==> config.mk <==
export PLATFORM = asap7
export DESIGN_NAME = seq_mult_int_hs_flat
export DESIGN_NICKNAME = d
export VERILOG_FILES = /design/src/rtl/seq_mult_int_hs_if.sv /design/src/rtl/seq_mult_int_hs.sv /design/src/flat_wrapper.sv
export SDC_FILE = /design/constraint.sdc
export NUM_CORES = 1
export LEC_CHECK = 0
export BUFFER_PORTS_ARGS = -buffer_cell BUFx2_ASAP7_75t_R
export CORE_ASPECT_RATIO = 1.1
export CORE_UTILIZATION = 30
export CORNER = BC
export CTS_CLUSTER_DIAMETER = 8
export DETAILED_ROUTE_END_ITERATION = 7
export PLACE_DENSITY_LB_ADDON = 0.25
export SLEW_MARGIN = 25
export SYNTH_ARGS = -nofsm -noshare
export SYNTH_HDL_FRONTEND = slang
export SYNTH_SLANG_ARGS = --single-unit
==> constraint.sdc <==
# times in ps, capacitances in fF
create_clock -name clk -period 560 [get_ports clk]
set_input_delay 84 -clock clk [delete_from_list [all_inputs] [get_ports clk]]
set_output_delay 84 -clock clk [all_outputs]
set_load 1 [all_outputs]
==> src/rtl/seq_mult_int_hs_if.sv <==
// rtl/seq_mult_int_hs_if.sv - operand/result handshake bundle for the sequential signed multiplier
interface seq_mult_int_hs_if #(
  parameter int BIT_WIDTH = 8,
  parameter int OUT_WIDTH = 2 * BIT_WIDTH
);
  logic                 in_valid;
  logic                 in_ready;
  logic [BIT_WIDTH-1:0] inp_a;
  logic [BIT_WIDTH-1:0] inp_b;
  logic                 out_valid;
  logic                 out_ready;
  logic [OUT_WIDTH-1:0] out;
  logic                 busy;

  modport master (
    output in_valid, inp_a, inp_b, out_ready,
    input  in_ready, out_valid, out, busy
  );

  modport slave (
    input  in_valid, inp_a, inp_b, out_ready,
    output in_ready, out_valid, out, busy
  );
endinterface

==> src/rtl/seq_mult_int_hs.sv <==
// rtl/seq_mult_int_hs.sv - radix-2 shift-add signed multiplier with valid/ready handshakes
// Optional truncated-multiplier mode selected by macro MULT_APPROX_TRUNC_EN.
module seq_mult_int_hs #(
  parameter int BIT_WIDTH  = 8,
  parameter int OUT_WIDTH  = 2 * BIT_WIDTH,
  parameter int TRUNC_BITS = 2
) (
  input  logic               clk,
  input  logic               rst,
  seq_mult_int_hs_if.slave   bus
);
  localparam int CNT_W = (BIT_WIDTH > 2) ? $clog2(BIT_WIDTH) : 1;
`ifdef MULT_APPROX_TRUNC_EN
  localparam int FIRST = TRUNC_BITS;
`else
  localparam int FIRST = 0;
`endif
  localparam logic [CNT_W-1:0] CNT_FIRST = CNT_W'(FIRST);
  localparam logic [CNT_W-1:0] CNT_LAST  = CNT_W'(BIT_WIDTH - 1);

  if (OUT_WIDTH != 2 * BIT_WIDTH || BIT_WIDTH < 2 ||
      TRUNC_BITS < 0 || TRUNC_BITS >= BIT_WIDTH) begin : g_param_check
    $error("seq_mult_int_hs: illegal parameter combination");
  end

  typedef enum logic [1:0] {
    IDLE = 2'd0,
    BUSY = 2'd1,
    DONE = 2'd2
  } state_t;

  state_t               state_q;
  logic [OUT_WIDTH-1:0] a_q;
  logic [BIT_WIDTH-1:0] b_q;
  logic [OUT_WIDTH-1:0] acc_q;
  logic [OUT_WIDTH-1:0] out_q;
  logic [CNT_W-1:0]     cnt_q;
  logic                 in_ready_q;
  logic                 out_valid_q;
  logic                 busy_q;

  logic [OUT_WIDTH-1:0] term_d;
  logic [OUT_WIDTH-1:0] acc_d;
  logic                 last_d;

  // MSB of the multiplier carries negative weight, so its partial product is subtracted.
  always_comb begin
    term_d = '0;
    last_d = (cnt_q == CNT_LAST);
    if (b_q[cnt_q]) begin
      term_d = a_q << cnt_q;
    end
    acc_d = last_d ? (acc_q - term_d) : (acc_q + term_d);
  end

  always_ff @(posedge clk or posedge rst) begin
    if (rst) begin
      state_q     <= IDLE;
      a_q         <= '0;
      b_q         <= '0;
      acc_q       <= '0;
      out_q       <= '0;
      cnt_q       <= '0;
      in_ready_q  <= 1'b1;
      out_valid_q <= 1'b0;
      busy_q      <= 1'b0;
    end else begin
      case (state_q)
        IDLE: begin
          if (bus.in_valid && in_ready_q) begin
            a_q        <= {{(OUT_WIDTH-BIT_WIDTH){bus.inp_a[BIT_WIDTH-1]}}, bus.inp_a};
            b_q        <= bus.inp_b;
            acc_q      <= '0;
            cnt_q      <= CNT_FIRST;
            in_ready_q <= 1'b0;
            busy_q     <= 1'b1;
            state_q    <= BUSY;
          end
        end
        BUSY: begin
          acc_q <= acc_d;
          if (last_d) begin
            out_q       <= acc_d;
            out_valid_q <= 1'b1;
            busy_q      <= 1'b0;
            state_q     <= DONE;
          end else begin
            cnt_q <= cnt_q + 1'b1;
          end
        end
        DONE: begin
          if (bus.out_ready) begin
            out_valid_q <= 1'b0;
            in_ready_q  <= 1'b1;
            state_q     <= IDLE;
          end
        end
        default: begin
          out_valid_q <= 1'b0;
          in_ready_q  <= 1'b1;
          busy_q      <= 1'b0;
          state_q     <= IDLE;
        end
      endcase
    end
  end

  assign bus.in_ready  = in_ready_q;
  assign bus.out_valid = out_valid_q;
  assign bus.out       = out_q;
  assign bus.busy      = busy_q;
endmodule
==> src/flat_wrapper.sv <==
// flat-port wrapper written by rule: the top's interface ports become plain ports
module seq_mult_int_hs_flat 
#(
  parameter int BIT_WIDTH  = 8,
  parameter int OUT_WIDTH  = 2 * BIT_WIDTH,
  parameter int TRUNC_BITS = 2
)
  (clk, rst, bus_in_valid, bus_inp_a, bus_inp_b, bus_out_ready, bus_in_ready, bus_out_valid, bus_out, bus_busy);
  seq_mult_int_hs_if #(.BIT_WIDTH(BIT_WIDTH), .OUT_WIDTH(OUT_WIDTH)) bus_i ();
  input  logic clk;
  input  logic rst;
  input wire logic [$bits(bus_i.in_valid)-1:0] bus_in_valid;
  input wire logic [$bits(bus_i.inp_a)-1:0] bus_inp_a;
  input wire logic [$bits(bus_i.inp_b)-1:0] bus_inp_b;
  input wire logic [$bits(bus_i.out_ready)-1:0] bus_out_ready;
  output wire logic [$bits(bus_i.in_ready)-1:0] bus_in_ready;
  output wire logic [$bits(bus_i.out_valid)-1:0] bus_out_valid;
  output wire logic [$bits(bus_i.out)-1:0] bus_out;
  output wire logic [$bits(bus_i.busy)-1:0] bus_busy;
  assign bus_i.in_valid = bus_in_valid;
  assign bus_i.inp_a = bus_inp_a;
  assign bus_i.inp_b = bus_inp_b;
  assign bus_i.out_ready = bus_out_ready;
  assign bus_in_ready = bus_i.in_ready;
  assign bus_out_valid = bus_i.out_valid;
  assign bus_out = bus_i.out;
  assign bus_busy = bus_i.busy;
  seq_mult_int_hs #(.BIT_WIDTH(BIT_WIDTH), .OUT_WIDTH(OUT_WIDTH), .TRUNC_BITS(TRUNC_BITS)) u_core (.clk(clk), .rst(rst), .bus(bus_i));
endmodule
==> asap7_excerpts/config.mk <==
# Some lines of asap7/config.mk
# The design's config.mk overrides what is set with ?=.
export DONT_USE_CELLS          = *x1p*_ASAP7* *xp*_ASAP7*
export DONT_USE_CELLS          += SDF* ICG*
export IO_PLACER_H             ?= M4
export IO_PLACER_V             ?= M5
export PLACE_DENSITY ?= 0.60
export MIN_ROUTING_LAYER       ?= M2
export MIN_CLK_ROUTING_LAYER   ?= M4
export MAX_ROUTING_LAYER       ?= M7
==> asap7_excerpts/tech.lef <==
# Some lines of asap7/lef/asap7_tech_1x_201209.lef
LAYER M2
  TYPE ROUTING ;
  DIRECTION HORIZONTAL ;
  WIDTH 0.018 ;
  PITCH 0.045 0.036 ;
END M2
LAYER M3
  TYPE ROUTING ;
  DIRECTION VERTICAL ;
  PITCH 0.036 ;
  WIDTH 0.018 ;
END M3
LAYER M4
  TYPE ROUTING ;
  DIRECTION HORIZONTAL ;
  PITCH 0.048 ;
  WIDTH 0.024 ;
END M4
LAYER M5
  TYPE ROUTING ;
  DIRECTION VERTICAL ;
  PITCH 0.048 ;
  WIDTH 0.024 ;
END M5
LAYER M6
  TYPE ROUTING ;
  DIRECTION HORIZONTAL ;
  PITCH 0.064 ;
  WIDTH 0.032 ;
END M6
LAYER M7
  TYPE ROUTING ;
  DIRECTION VERTICAL ;
  PITCH 0.064 ;
  WIDTH 0.032 ;
  TYPE ROUTING ;
  DIRECTION VERTICAL ;
END M7
# Some lines of asap7/lef/asap7sc7p5t_28_R_1x_220121a.lef
SITE asap7sc7p5t
  CLASS CORE ;
  SIZE 0.054 BY 0.270 ;
END asap7sc7p5t
==> asap7_excerpts/setRC.tcl <==
# Some lines of asap7/setRC.tcl
# Resistance in kohm and capacitance in fF, per um of wire. Final timing uses extracted values instead.
set_layer_rc -layer M2 -resistance 4.62311E-02 -capacitance 1.84542E-01
set_layer_rc -layer M3 -resistance 3.63251E-02 -capacitance 1.53955E-01
set_layer_rc -layer M4 -resistance 2.03083E-02 -capacitance 1.89434E-01
set_layer_rc -layer M5 -resistance 1.93005E-02 -capacitance 1.71593E-01
set_layer_rc -layer M6 -resistance 1.18619E-02 -capacitance 1.76146E-01
set_layer_rc -layer M7 -resistance 1.25311E-02 -capacitance 1.47030E-01
set_wire_rc -signal -resistance 3.23151E-02 -capacitance 1.73323E-01
set_wire_rc -clock -resistance 5.13971E-02 -capacitance 1.44549E-01
==> asap7_excerpts/cells.lib <==
/* Parts of the Liberty data used for synthesis and timing (excerpt, values as in the source). It
   holds, for a selection of cell families, the type with the most instances after synthesis of run
   1. It also covers part of the worst setup path after synthesis of run 1. Some of that path's arcs
   have their delay table, with only the index points near the path's slews and loads. Where several
   tables fit an arc's edges, the slowest sets its delay; tables that set no delay on this path are
   left out. Further tables are examples, with their first few index points only. All files have the
   units and conditions of the first. Other cells, attributes and tables are omitted. */
/* asap7/lib/NLDM/asap7sc7p5t_AO_RVT_FF_nldm_211120.lib.gz */
library (asap7sc7p5t_AO_RVT_FF_nldm_211120) {
  delay_model : table_lookup;
  capacitive_load_unit (1,ff);
  leakage_power_unit : "1pW";
  time_unit : "1ps";
  voltage_unit : "1V";
  input_threshold_pct_fall : 50;
  input_threshold_pct_rise : 50;
  nom_temperature : 0;
  nom_voltage : 0.77;
  output_threshold_pct_fall : 50;
  output_threshold_pct_rise : 50;
  slew_lower_threshold_pct_fall : 10;
  slew_lower_threshold_pct_rise : 10;
  slew_upper_threshold_pct_fall : 90;
  slew_upper_threshold_pct_rise : 90;
  operating_conditions (PVT_0P77V_0C) {
    process : 1;
    temperature : 0;
    voltage : 0.77;
  }
  cell (AO21x1_ASAP7_75t_R) {
    area : 0.08748;
    leakage_power () {
      value : 82.0151;
    }
    pin (Y) {
      direction : output;
      function : "(A1 * A2) + (B)";
    }
    pin (A1) {
      direction : input;
      capacitance : 0.620008;
    }
    pin (A2) {
      direction : input;
      capacitance : 0.634173;
    }
    pin (B) {
      direction : input;
      capacitance : 0.634463;
    }
  }
}
/* asap7/lib/NLDM/asap7sc7p5t_INVBUF_RVT_FF_nldm_220122.lib.gz */
library (asap7sc7p5t_INVBUF_RVT_FF_nldm_211120) {
  lu_table_template (delay_template_7x7_x1) {
    variable_1 : input_net_transition;
    variable_2 : total_output_net_capacitance;
  }
  cell (BUFx6f_ASAP7_75t_R) {
    area : 0.1458;
    pin (Y) {
      direction : output;
      function : "A";
      timing () {
        related_pin : "A";
        timing_sense : positive_unate;
        timing_type : combinational;
        cell_fall (delay_template_7x7_x1) {
          index_1 ("10, 20");
          index_2 ("2.88, 5.76, 11.52, 23.04");
          values ( \
            "13.3651, 14.9841, 17.745, 22.5971", \
            "16.4406, 18.0847, 20.795, 25.6444" \
          );
        }
      }
    }
    pin (A) {
      direction : input;
      capacitance : 1.33316;
    }
  }
  cell (INVx1_ASAP7_75t_R) {
    area : 0.04374;
    leakage_power () {
      value : 32.6162;
    }
    pin (Y) {
      direction : output;
      function : "!A";
    }
    pin (A) {
      direction : input;
      capacitance : 0.683716;
    }
  }
}
/* asap7/lib/NLDM/asap7sc7p5t_OA_RVT_FF_nldm_211120.lib.gz */
library (asap7sc7p5t_OA_RVT_FF_nldm_211120) {
  lu_table_template (delay_template_7x7_x1) {
    variable_1 : input_net_transition;
    variable_2 : total_output_net_capacitance;
  }
  cell (OA211x2_ASAP7_75t_R) {
    area : 0.11664;
    pin (Y) {
      direction : output;
      function : "(A1 * B * C) + (A2 * B * C)";
      timing () {
        related_pin : "C";
        timing_sense : positive_unate;
        timing_type : combinational;
        when : "(A1 * A2 * B)";
        cell_fall (delay_template_7x7_x1) {
          index_1 ("5, 10, 20, 40");
          index_2 ("1.44, 2.88, 5.76, 11.52");
          values ( \
            "27.1437, 30.0481, 34.6625, 42.3958", \
            "28.6706, 31.5883, 36.2155, 43.9349", \
            "31.9513, 34.8739, 39.486, 47.2416", \
            "39.046, 41.9706, 46.5695, 54.2892" \
          );
        }
      }
    }
    pin (A1) {
      direction : input;
      capacitance : 0.541166;
    }
    pin (A2) {
      direction : input;
      capacitance : 0.570419;
    }
    pin (B) {
      direction : input;
      capacitance : 0.437017;
    }
    pin (C) {
      direction : input;
      capacitance : 0.447261;
    }
  }
  cell (OA21x2_ASAP7_75t_R) {
    area : 0.10206;
    leakage_power () {
      value : 118.393;
    }
    pin (Y) {
      direction : output;
      function : "(A1 * B) + (A2 * B)";
    }
    pin (A1) {
      direction : input;
      capacitance : 0.618357;
    }
    pin (A2) {
      direction : input;
      capacitance : 0.64849;
    }
    pin (B) {
      direction : input;
      capacitance : 0.636321;
    }
  }
}
/* asap7/lib/NLDM/asap7sc7p5t_SIMPLE_RVT_FF_nldm_211120.lib.gz */
library (asap7sc7p5t_SIMPLE_RVT_FF_nldm_250407) {
  lu_table_template (delay_template_7x7) {
    variable_1 : input_net_transition;
    variable_2 : total_output_net_capacitance;
  }
  cell (AND4x1_ASAP7_75t_R) {
    area : 0.10206;
    pin (Y) {
      direction : output;
      function : "(A * B * C * D)";
      timing () {
        related_pin : "D";
        timing_sense : positive_unate;
        timing_type : combinational;
        cell_fall (delay_template_7x7) {
          index_1 ("10, 20");
          index_2 ("0.72, 1.44, 2.88");
          values ( \
            "13.6485, 15.6408, 19.234", \
            "16.7006, 18.7098, 22.2957" \
          );
        }
      }
    }
    pin (A) {
      direction : input;
      capacitance : 0.65759;
    }
    pin (B) {
      direction : input;
      capacitance : 0.613859;
    }
    pin (C) {
      direction : input;
      capacitance : 0.612111;
    }
    pin (D) {
      direction : input;
      capacitance : 0.630056;
    }
  }
  cell (MAJx2_ASAP7_75t_R) {
    area : 0.13122;
    pin (Y) {
      direction : output;
      function : "(A * B) + (A * C) + (B * C)";
      timing () {
        related_pin : "C";
        timing_sense : positive_unate;
        timing_type : combinational;
        when : "(!A * B)";
        cell_fall (delay_template_7x7) {
          index_1 ("5, 10, 20");
          index_2 ("1.44, 2.88");
          values ( \
            "19.4787, 22.0238", \
            "20.8327, 23.3755", \
            "23.2751, 25.8125" \
          );
        }
      }
    }
    pin (A) {
      direction : input;
      capacitance : 0.660089;
    }
    pin (B) {
      direction : input;
      capacitance : 1.2507;
    }
    pin (C) {
      direction : input;
      capacitance : 1.07706;
    }
  }
  cell (NAND2x1_ASAP7_75t_R) {
    area : 0.08748;
    cell_leakage_power : 73.0228;
    leakage_power () {
      value : 73.0228;
    }
    pin (Y) {
      direction : output;
      function : "(!A) + (!B)";
    }
    pin (A) {
      direction : input;
      capacitance : 1.07898;
    }
    pin (B) {
      direction : input;
      capacitance : 1.08055;
    }
  }
  cell (OR3x2_ASAP7_75t_R) {
    area : 0.10206;
    pin (Y) {
      direction : output;
      function : "(A) + (B) + (C)";
      timing () {
        related_pin : "C";
        timing_sense : positive_unate;
        timing_type : combinational;
        cell_fall (delay_template_7x7) {
          index_1 ("5, 10");
          index_2 ("2.88, 5.76");
          values ( \
            "27.352, 32.0677", \
            "28.2422, 32.9567" \
          );
        }
      }
    }
    pin (A) {
      direction : input;
      capacitance : 0.654571;
    }
    pin (B) {
      direction : input;
      capacitance : 0.613134;
    }
    pin (C) {
      direction : input;
      capacitance : 0.643408;
    }
  }
}
/* asap7/lib/NLDM/asap7sc7p5t_SEQ_RVT_FF_nldm_220123.lib */
library (asap7sc7p5t_SEQ_RVT_FF_nldm_220123) {
  lu_table_template (delay_template_7x7) {
    variable_1 : input_net_transition;
    variable_2 : total_output_net_capacitance;
  }
  power_lut_template (passive_power_template_7x1) {
    variable_1 : input_transition_time;
  }
  cell (DFFASRHQNx1_ASAP7_75t_R) {
    area : 0.37908;
    leakage_power () {
      value : 190.671;
    }
    pin (QN) {
      direction : output;
      function : "IQN";
      timing () {
        related_pin : "CLK";
        timing_sense : non_unate;
        timing_type : rising_edge;
        cell_fall (delay_template_7x7) {
          index_1 ("5, 10, 20");
          index_2 ("0.72, 1.44, 2.88");
          values ( \
            "36.5224, 40.4407, 46.7566", \
            "38.0546, 41.9779, 48.2945", \
            "40.8568, 44.7739, 51.0991" \
          );
        }
      }
    }
    pin (CLK) {
      direction : input;
      capacitance : 0.503152;
      internal_power () {
        when : "(!D * !RESETN * !SETN * !QN)";
        rise_power (passive_power_template_7x1) {
          index_1 ("5, 10");
          values ( \
            "0.3345, 0.32966" \
          );
        }
      }
    }
    pin (D) {
      direction : input;
      capacitance : 0.623429;
    }
    pin (RESETN) {
      direction : input;
      capacitance : 0.802909;
    }
    pin (SETN) {
      direction : input;
      capacitance : 1.16446;
    }
    ff (IQN,IQNN) {
      clear : "!SETN";
      clocked_on : "CLK";
      next_state : "!D";
      preset : "!RESETN";
    }
  }
}
### Yosys cells after proc, flatten, opt, wreduce, memory -nomap -nowiden

Index checks and enable logic that the tools add are counted.

* input port bits: 20
* register bits: 56

* equality and inequality tests: 7
* mux-type cells: 22
* add/subtract/negate cells: 3
* shift operators: 1
* bitwise logic cells: 3
* reduce and logical (&&, ||, !) cells: 11
* $lt $le $gt $ge: 1

Operators with widths (number)
* 2-to-1 mux 16 bit: 3
* case mux 16 bit (2 select lines): 1
* adder 16 bit: 1
* << shifter 16 x 3 -> 16 bit: 1
* subtractor 16 bit: 1
* AND reduction 3 bit: 5
* case mux 1 bit (3 select lines): 3
* 2-to-1 mux 1 bit: 7
* 2-to-1 mux 2 bit: 3
* 2-to-1 mux 3 bit: 2
* case mux 2 bit (3 select lines): 1
* case mux 3 bit (2 select lines): 1
* AND reduction 2 bit: 3
* less-than comparator 3 x 4 -> 1 bit, second input constant: 1
* inequality test 2 x 1 -> 1 bit, second input constant: 2
* inequality test 2 bit, second input constant: 2
* adder 3 x 1 -> 3 bit, second input constant: 1
* binary-select mux 1 bit (select 3 bit): 1
* == test 3 bit, second input constant: 1
* NOT 1 bit: 3
* == test 2 x 1 -> 1 bit, second input constant: 1
* == test 2 bit, second input constant: 1
* zero test 2 bit: 1
* nonzero test 2 bit: 1
* logical AND 1 bit: 1

### Depth between registers and ports, before layout

Gate-level depths: netlist of run 1.

* depth in word-level cells: 6
* mapped depth: 22

### Worst setup path before layout of run 1

Ideal clock, no wire load.

* path kind: reg2reg
* from: register u_core.cnt_q[0]
* to: register u_core.out_q[14], in the netlist u_core.bus.out[14]
* path buffers: 3
* library setup time: 14.8 ps
* cell stages (with the launch flop): 21
* period minus slack after synthesis: 488.6 ps
* slack: 71.4 ps
* data arrival time: 473.8 ps
* path through: DFFASRHQNx1 > BUFx6f > BUFx3 > OA211x2 > OA211x2 > BUFx2 > MAJx2 > MAJx2 > INVx1 > FAx1 > AND3x1 > OA211x2 > OR5x1 > AND4x1 > AO211x2 > OA21x2 > OR3x2 > OR4x1 > OA211x2 > NAND2x1 > AND3x2

* word-level cells in the longest chain between the ends: 5
* elaborated cells between the ends (all ways): 9
* classes of those cells: add/sub (2); eq/ne (1); shift (1); mux (4); reduce/logical (1)

RTL lines
* start, declared: line seq_mult_int_hs.sv:37 `logic [CNT_W-1:0] cnt_q;`
* start signal, assigned: line seq_mult_int_hs.sv:88 `cnt_q <= cnt_q + 1'b1;`
* binary-select mux 1 bit (select 3 bit): line seq_mult_int_hs.sv:50 `if (b_q[cnt_q]) begin`
* 2-to-1 mux 1 bit (implied by the code): line seq_mult_int_hs.sv:50
* 2-to-1 mux 16 bit: line seq_mult_int_hs.sv:50
* adder 16 bit / subtractor 16 bit (equally long branches): line seq_mult_int_hs.sv:53 `acc_d = last_d ? (acc_q - term_d) : (acc_q + term_d);`
* 2-to-1 mux 16 bit: line seq_mult_int_hs.sv:53
* end signal, assigned: line seq_mult_int_hs.sv:62 `out_q <= '0;`
* end signal, assigned: line seq_mult_int_hs.sv:83 `out_q <= acc_d;`
* end, declared: line seq_mult_int_hs.sv:36 `logic [OUT_WIDTH-1:0] out_q;`

Several ways; a longest one is shown, not always the timed one. The select of a mux whose other input is x is not followed.
A chain may end at the register's enable or synchronous reset.

### Worst setup path after layout of run 1

Ends and elaborated chain as after synthesis.

### The excerpt's cells in the synthesized netlist of run 1

Cells by type
* DFFASRHQNx1: number 56, area of all instances 21.228 um^2
* OA21x2: number 50, area of all instances 5.103 um^2
* INVx1: number 49, area of all instances 2.143 um^2
* NAND2x1: number 41, area of all instances 3.587 um^2
* AO21x1: number 40, area of all instances 3.499 um^2
* OA211x2: number 17, area of all instances 1.983 um^2
* MAJx2: number 7, area of all instances 0.919 um^2
* AND4x1: number 6, area of all instances 0.612 um^2
* BUFx6f: number 4, area of all instances 0.583 um^2
* OR3x2: number 1, area of all instances 0.102 um^2
* types not in the excerpt (39): number 222, area of all instances 27.294 um^2
* all cells: number 493, area of all instances 67.053 um^2

### Cell delays on the worst setup path before layout of run 1

Ideal clock, no wire load.

* path kind: reg2reg
* launch clock arrival: 0.0 ps

Arcs
* DFFASRHQNx1: pins CLK to QN, edges rise to fall, slew at the input 0.0 ps, fanout 1, output load 1.33 fF, arc delay 38.3 ps
* BUFx6f: pins A to Y, edges fall to fall, slew at the input 18.3 ps, fanout 7, output load 8.06 fF, arc delay 18.7 ps
* BUFx3: pins A to Y, edges fall to fall, slew at the input 10.5 ps, fanout 10, output load 6.39 fF, arc delay 18.8 ps
* OA211x2: pins A2 to Y, edges fall to fall, slew at the input 13.8 ps, fanout 2, output load 0.99 fF, arc delay 23.8 ps
* OA211x2: pins C to Y, edges fall to fall, slew at the input 10.1 ps, fanout 1, output load 0.58 fF, arc delay 27.0 ps
* BUFx2: pins A to Y, edges fall to fall, slew at the input 9.1 ps, fanout 2, output load 3.32 fF, arc delay 17.5 ps
* MAJx2: pins C to Y, edges fall to fall, slew at the input 11.5 ps, fanout 1, output load 1.08 fF, arc delay 20.6 ps
* MAJx2: pins C to Y, edges fall to fall, slew at the input 8.4 ps, fanout 2, output load 1.62 fF, arc delay 20.7 ps
* INVx1: pins A to Y, edges fall to rise, slew at the input 9.7 ps, fanout 1, output load 1.65 fF, arc delay 9.2 ps
* FAx1: pins CI to CON, edges rise to fall, slew at the input 12.4 ps, fanout 7, output load 4.79 fF, arc delay 30.0 ps
* AND3x1: pins C to Y, edges fall to fall, slew at the input 53.3 ps, fanout 1, output load 0.44 fF, arc delay 21.0 ps
* OA211x2: pins C to Y, edges fall to fall, slew at the input 6.2 ps, fanout 1, output load 0.52 fF, arc delay 25.7 ps
* OR5x1: pins B to Y, edges fall to fall, slew at the input 8.9 ps, fanout 2, output load 1.25 fF, arc delay 30.7 ps
* AND4x1: pins D to Y, edges fall to fall, slew at the input 14.3 ps, fanout 1, output load 0.95 fF, arc delay 15.6 ps
* AO211x2: pins A2 to Y, edges fall to fall, slew at the input 7.8 ps, fanout 3, output load 1.95 fF, arc delay 18.6 ps
* OA21x2: pins A2 to Y, edges fall to fall, slew at the input 9.0 ps, fanout 2, output load 1.80 fF, arc delay 18.6 ps
* OR3x2: pins C to Y, edges fall to fall, slew at the input 9.0 ps, fanout 5, output load 4.49 fF, arc delay 30.7 ps
* OR4x1: pins B to Y, edges fall to fall, slew at the input 17.9 ps, fanout 1, output load 0.44 fF, arc delay 25.3 ps
* OA211x2: pins C to Y, edges fall to fall, slew at the input 8.9 ps, fanout 4, output load 3.43 fF, arc delay 32.1 ps
* NAND2x1: pins A to Y, edges fall to rise, slew at the input 16.2 ps, fanout 1, output load 0.61 fF, arc delay 10.9 ps
* AND3x2: pins B to Y, edges rise to rise, slew at the input 11.3 ps, fanout 1, output load 0.62 fF, arc delay 20.1 ps

* data arrival time: 473.8 ps
* required time: 545.2 ps
* slack: 71.4 ps

==> metrics, run 1 <==
crit end category=flop; Max Clk Rate=1930 MHz; yosys warns=1; total grt overflow=0; cell area after synthesis=67.1 sq um; CP max FO=16; Die Width=16.3 um; Routed WL per cell=2.10 um; Slew Viols, Final=0; worst relative slew slack=45.4%; Max Cap Violations=0; Initial Util=30.7%; largest net degree at the start of global routing=34; Syn Inst Count=493; htree depth=2; area leader, netlist=DFFASRHQNx1; residual DRC count=0; die area=287 sq um; post-synth top area share=31.7%; Post-synth ARST share=100%; Core Rows=57; # Post-CTS Setup Buffers=0; register bit total from synthesis=56; hpwl dp=1.10 mm; Core Area=219 sq um; via count=4753; post-synthesis sequential area ratio=31.7%; Final WS setup=41.5 ps; CTS root buffer=BUFx4; Total Wirelength=1.44 mm; Routed Antenna Nets=0; pre-CTS setup slack=48.2 ps; post-route cell area=74.6 sq um; CTS tree=done; I/O pins=39; Layout fillers=1070; HP Class=flop to flop; Final Setup Violations=0; GRT Util Overall=6.14%; CTS max path bufs=2; Hold Vio Cnt, Final=0; GP Congestion=0.575; drt first-iter violations=145; average cell area after synthesis=0.136 sq um; Area growth syn-to-layout=11.2%; crit path from=u_core.cnt_q[0]; WP data arrival=552 ps; drt pass-1 iters=4; hold path start=u_core.acc_q[7]; Tcrit/Tclk final=92.6%; Layout Nets=593; Worst Tran Pin Value=175 ps; Post-synth top flop=DFFASRHQNx1; status=finished clean; Final Hold Slack=43.8 ps; Clock Sinks=56; clock latency on the worst-skew pair=47 ps; Register Area=21.2 sq um; Die H=17.7 um; vias per cell=6.93; vias in the first global route=4504; CTS buffer count=5; hold buffers post-CTS=0; final setup TNS=0 ps; number of antenna diodes=0; Cell Area, Placed=73.4 sq um; worst path required time=593 ps; ratio of cells with drive above 1 in the final layout=38.3%; Tmin final=518 ps; Clk pin slew, worst setup/hold paths=23 ps; reg-to-reg startpoint=u_core.cnt_q[0]; largest cells by area after synthesis=DFFASRHQNx1 (32%), OA21x2 (7.6%), XNOR2x2 (5.7%), NAND2x1 (5.3%), AO21x1 (5.2%); clk_skew=4.24 ps; Setup crit start kind=flop; first-pass GRT wire length=2.29 mm; critical path type=flop to flop; Resized Gates After CTS=0; Multi-input gate area=40.7 sq um; RSZ-0062 raised after global routing=no; number of I/O port buffers=38; Synth cell types=49
==> registers in the layout, summed over array words and instances, names as in the netlist <==
signal	count
u_core.a_q	8
u_core.bus.in_ready	1
u_core.state_q	2
u_core.bus.busy	1
u_core.bus.out	16
u_core.cnt_q	3
u_core.acc_q	16
u_core.b_q	8
u_core.bus.out_valid	1
==> area by class of cell <==
type	count	area share, %
Tie cell	56	3.29
Inverter	51	3.09
Multi-Input combinational cell	355	54.6
Clock buffer	8	1.11
Tap cell	114	4.46
Sequential cell	56	28.5
Timing Repair Buffer	46	4.97
==> Yosys cell counts, types with 5 or more instances <==
| master | instances |
|---|---|
| AND3x1 | 21 |
| AOI22x1 | 6 |
| AO211x2 | 9 |
| OR5x1 | 5 |
| OA21x2 | 50 |
| MAJx2 | 7 |
| OR3x1 | 15 |
| INVx1 | 49 |
| AO221x1 | 6 |
| AND2x2 | 26 |
| BUFx3 | 6 |
| OR2x2 | 5 |
| XOR2x2 | 6 |
| NOR2x1 | 10 |
| OAI21x1 | 5 |
| OA31x2 | 5 |
| NAND2x1 | 41 |
| AND4x1 | 6 |
| AO21x1 | 40 |
| DFFASRHQNx1 | 56 |
| OA211x2 | 17 |
| AOI21x1 | 5 |
| XNOR2x2 | 24 |
| BUFx2 | 19 |
| AO32x1 | 12 |
==> final timing paths <==
path / depth (start not counted) / slack, ps / end
setup / recovery: 18 / 42 / u_core.bus.out[14]
hold / removal: 1 / 44 / u_core.acc_q[7]
setup reg to reg: 18 / 42 / u_core.bus.out[14]
hold reg to reg: 1 / 44 / u_core.acc_q[7]
max in group asynchronous: 3 / 457 / u_core.acc_q[8]
min in group asynchronous: 2 / 45 / u_core.cnt_q[1]
==> metal layers <==
layer | vias to the layer above | wire length, um | track usage, %
M1 | 1851 | - | -
M2 | 2696 | 588 | 13.8
M3 | 180 | 739 | 12.8
M4 | 26 | 78 | 1.55
M5 | 0 | 37 | 1.62
M6 | 0 | 0 | 0
M7 | - | 0 | 0
==> cell families (layout without fill, tap and decap cells) <==
kind of cell | after synthesis | count (layout) | share of synthesized area [%]
AO/OA/AOI/OAI | 176 | 176 | 32.3
XOR/XNOR | 31 | 31 | 7.44
adder cells (fa/ha/maj) | 9 | 9 | 1.98
buffers and inverters | 81 | 105 | 7.55
flip-flops | 56 | 56 | 31.7
other | 1 | 56 | 0.0652
AND/OR/NAND/NOR | 139 | 139 | 19.0
==> per-stage QoR <==
stage | utilization [%] | instances
after floorplan | - | 548
after global placement | 33.6 | 676
after detailed placement | 33.6 | 676
after CTS | 34.0 | 684
after global routing | 34.1 | 686
final | 34.1 | 686
==> critical path: stages, from the launching register on <==
cell	delay [ps]
DFFASRHQNx1	70
INVx3	32
AOI211x1	32
OA22x2	23
OA21x2	19
MAJx2	23
INVx1	10
FAx1	33
AND3x1	22
OA211x2	26
OR5x1	32
AND4x1	16
AO211x2	19
OA21x2	19
OR3x2	32
OR4x1	27
OA211x2	33
NAND2x1	12
AND3x2	20
==> layout by cell type, fill, tap and decap left out, types with 6 or more instances in the layout <==
cell / netlist / final
XNOR2x2: 24 / 24
AO21x1: 40 / 40
AO211x2: 9 / 9
AO221x1: 6 / 6
AND3x1: 21 / 21
AND2x2: 26 / 26
XOR2x2: 6 / 6
OR3x1: 15 / 15
DFFASRHQNx1: 56 / 56
MAJx2: 7 / 7
AND4x1: 6 / 6
TIEHIx1: 1 / 56
OA211x2: 17 / 17
BUFx2: 19 / 40
NAND2x1: 41 / 41
OA21x2: 50 / 50
AO32x1: 12 / 12
AOI22x1: 6 / 6
NOR2x1: 10 / 10
INVx1: 49 / 49
Power of run 1 is not shown: default switching activity piles up to over one toggle a cycle in this logic, so the estimate is an artifact.
==> run 2: changes to the inputs <==
Clock period 560 ps to 460 ps, I/O delays scaled along.
==> metrics, run 2 (same netlist as run 1, synthesis figures left out) <==
status=finished, violations left (was finished clean); failing checks=setup timing; Clock Sinks=56 (unchanged); drt pass-1 iters=4 (unchanged); critical path type=flop to flop (unchanged); HP Class=input port to flop (was flop to flop); Worst Tran Pin Value=195 ps (was 175 ps); vias in the first global route=4466 (was 4504); Layout Nets=625 (was 593); Core Rows=57 (unchanged); Slew Viols, Final=0 (unchanged); crit-path cells=BUFx6f -> NAND2x2 -> OA211x2 -> OA211x2 -> MAJx2 -> MAJx2 -> INVx2 -> FAx1 -> AND3x1 -> OA211x2 -> OR5x1 -> AND4x1 -> AO211x2 -> OA21x2 -> OR3x2 -> BUFx3 -> AO211x2 -> OA211x2 -> OR4x1 -> AND3x2 (was INVx3 -> AOI211x1 -> OA22x2 -> OA21x2 -> MAJx2 -> INVx1 -> FAx1 -> AND3x1 -> OA211x2 -> OR5x1 -> AND4x1 -> AO211x2 -> OA21x2 -> OR3x2 -> OR4x1 -> OA211x2 -> NAND2x1 -> AND3x2); Routed M2 length=599 um (was 588 um); Hold Vio Cnt, Final=0 (unchanged); number of I/O port buffers=38 (unchanged); Tcrit/Tclk final=101% (was 92.6%); Final Hold Slack=32.4 ps (was 43.8 ps); CTS root buffer=BUFx4 (unchanged); largest net degree at the start of global routing=31 (was 34); most frequent cells in the layout=DFFASRHQNx1 (56), TIEHIx1 (56), OA21x2 (50), INVx1 (48) (was DFFASRHQNx1 (56), TIEHIx1 (56), OA21x2 (50), INVx1 (49), NAND2x1 (41)); drt first-iter violations=115 (was 145); Final Setup Violations=2 (was 0); Routed WL per cell=2.06 um (was 2.10 um); Die H=17.7 um (unchanged); Area growth syn-to-layout=16.3% (was 11.2%); Setup crit start kind=flop (unchanged); CTS tree=done (unchanged); clock latency on the worst-skew pair=48 ps (was 47 ps); Worst Path Buf+Inv=3 (was 2); CP top delay family=compound AO/OA/AOI/OAI gates (unchanged); number of antenna diodes=0 (unchanged); I/O pins=39 (unchanged); die area=287 sq um (unchanged); final setup TNS=-6.99 ps (was 0 ps); Routed Antenna Nets=0 (unchanged); CP max FO=8 (was 16); final core occ=35.7% (was 34.1%); GP Congestion=0.572 (was 0.575); worst relative slew slack=39.0% (was 45.4%); busiest grt layer=M2 (unchanged); vias per cell=6.95 (was 6.93); Max Cap Violations=0 (unchanged); CP dominant cell by count=OA211x2; via count=4989 (was 4753); CTS buffer count=5 (unchanged); Max Clk Rate=2150 MHz (was 1930 MHz); Worst path max stage delay=45 ps (was 70 ps); Max stage delay cell, worst path=DFFASRHQNx1 (unchanged); M2 Track Usage GR=14.0% (was 13.8%); hpwl dp=1.14 mm (was 1.10 mm); Final WS setup=-4.21 ps (was 41.5 ps); Clk pin slew, worst setup/hold paths=24 ps (was 23 ps); routing usage on M4=1.51% (was 1.55%); M3 Use GR=13.1% (was 12.8%); M4 wire len=83 um (was 78 um); ratio of cells with drive above 1 in the final layout=42.4% (was 38.3%); WP data arrival=508 ps (was 552 ps); GRT Util Overall=6.21% (was 6.14%); Tmin final=464 ps (was 518 ps); clk_skew=4.51 ps (was 4.24 ps); crit end category=flop (unchanged); htree depth=2 (unchanged); worst path required time=504 ps (was 593 ps); M3 wire length=773 um (was 739 um); RSZ-0062 raised after global routing=yes (was no); residual DRC count=0 (unchanged); Core Area=219 sq um (unchanged); Die Width=16.3 um (unchanged); CTS max path bufs=2 (unchanged); total grt overflow=0 (unchanged); first-pass GRT wire length=2.30 mm (was 2.29 mm); Total Wirelength=1.48 mm (was 1.44 mm); Initial Util=30.7% (unchanged)
-- run 2: cell types whose count changed in the layout (fill, tap and decap cells not counted), moves of 2 or more --
cell,previous run,this run
BUFx12,0,2
BUFx2,40,38
BUFx3,5,36
NAND2x1,41,39
NAND2x2,0,2
-- run 2: metal layers --
| metal | vias up | part of all wire (%) |
|---|---|---|
| M1 | 1914 | - |
| M2 | 2844 | 40 |
| M3 | 207 | 52 |
| M4 | 24 | 5.6 |
| M5 | 0 | 1.7 |
| M6 | 0 | 0 |
| M7 | - | 0 |
-- run 2: worst min-delay path, delay by kind of cell --
| family | cells | cell delay, ps |
|---|---|---|
| buffers and inverters | 1 | 11 |
| AOI/OAI and AO/OA | 1 | 6 |
| and+or+nand+nor | 1 | 7 |
-- run 2: cell type report --
type                    instances  area (sq um)
multi-input cells             355          40.9
fillers                      1113           141
flip-flops and latches         56          21.2
clock buffers                   8          1.15
inverters                      51          2.33
well taps                     114          3.32
repair buffers                 78          6.58
tie cells                      56          2.45
-- run 2: path summary, 6_finish.rpt --
path | startpoint | cells after the start | to | slack, ps
setup / recovery | u_core.cnt_q[0] | 20 | u_core.bus.out[14] | -4
hold / removal | bus_inp_b[3] | 3 | u_core.b_q[3] | 32
setup reg to reg | u_core.cnt_q[0] | 20 | u_core.bus.out[14] | -4
hold reg to reg | u_core.acc_q[7] | 1 | u_core.acc_q[7] | 42
max in group asynchronous | rst | 3 | u_core.acc_q[10] | 299
min in group asynchronous | rst | 2 | u_core.cnt_q[1] | 70
-- run 2: per-stage QoR --
step           std cells  setup slack (ps)  instance area [sq um]
4_1_cts              710             -2.12                   77.1
3_5_place_dp         701             -3.11                   75.8
5_1_grt              718             -15.3                   78.0
2_1_floorplan        548             -14.6                   69.9
3_3_place_gp         701              3.44                   75.8
6_report             718             -4.21                   78.0
-- run 2: repair_timing --
item / CTS / global route
setup endpoints to repair: 2 / 5
gates resized for setup: 1 / 4
pin swaps: 6 / 6
cloned: 0 / 1
hold buffers: 0 / 0
setup buffers: 1 / 7
Power of run 2 is left out for the same reason.
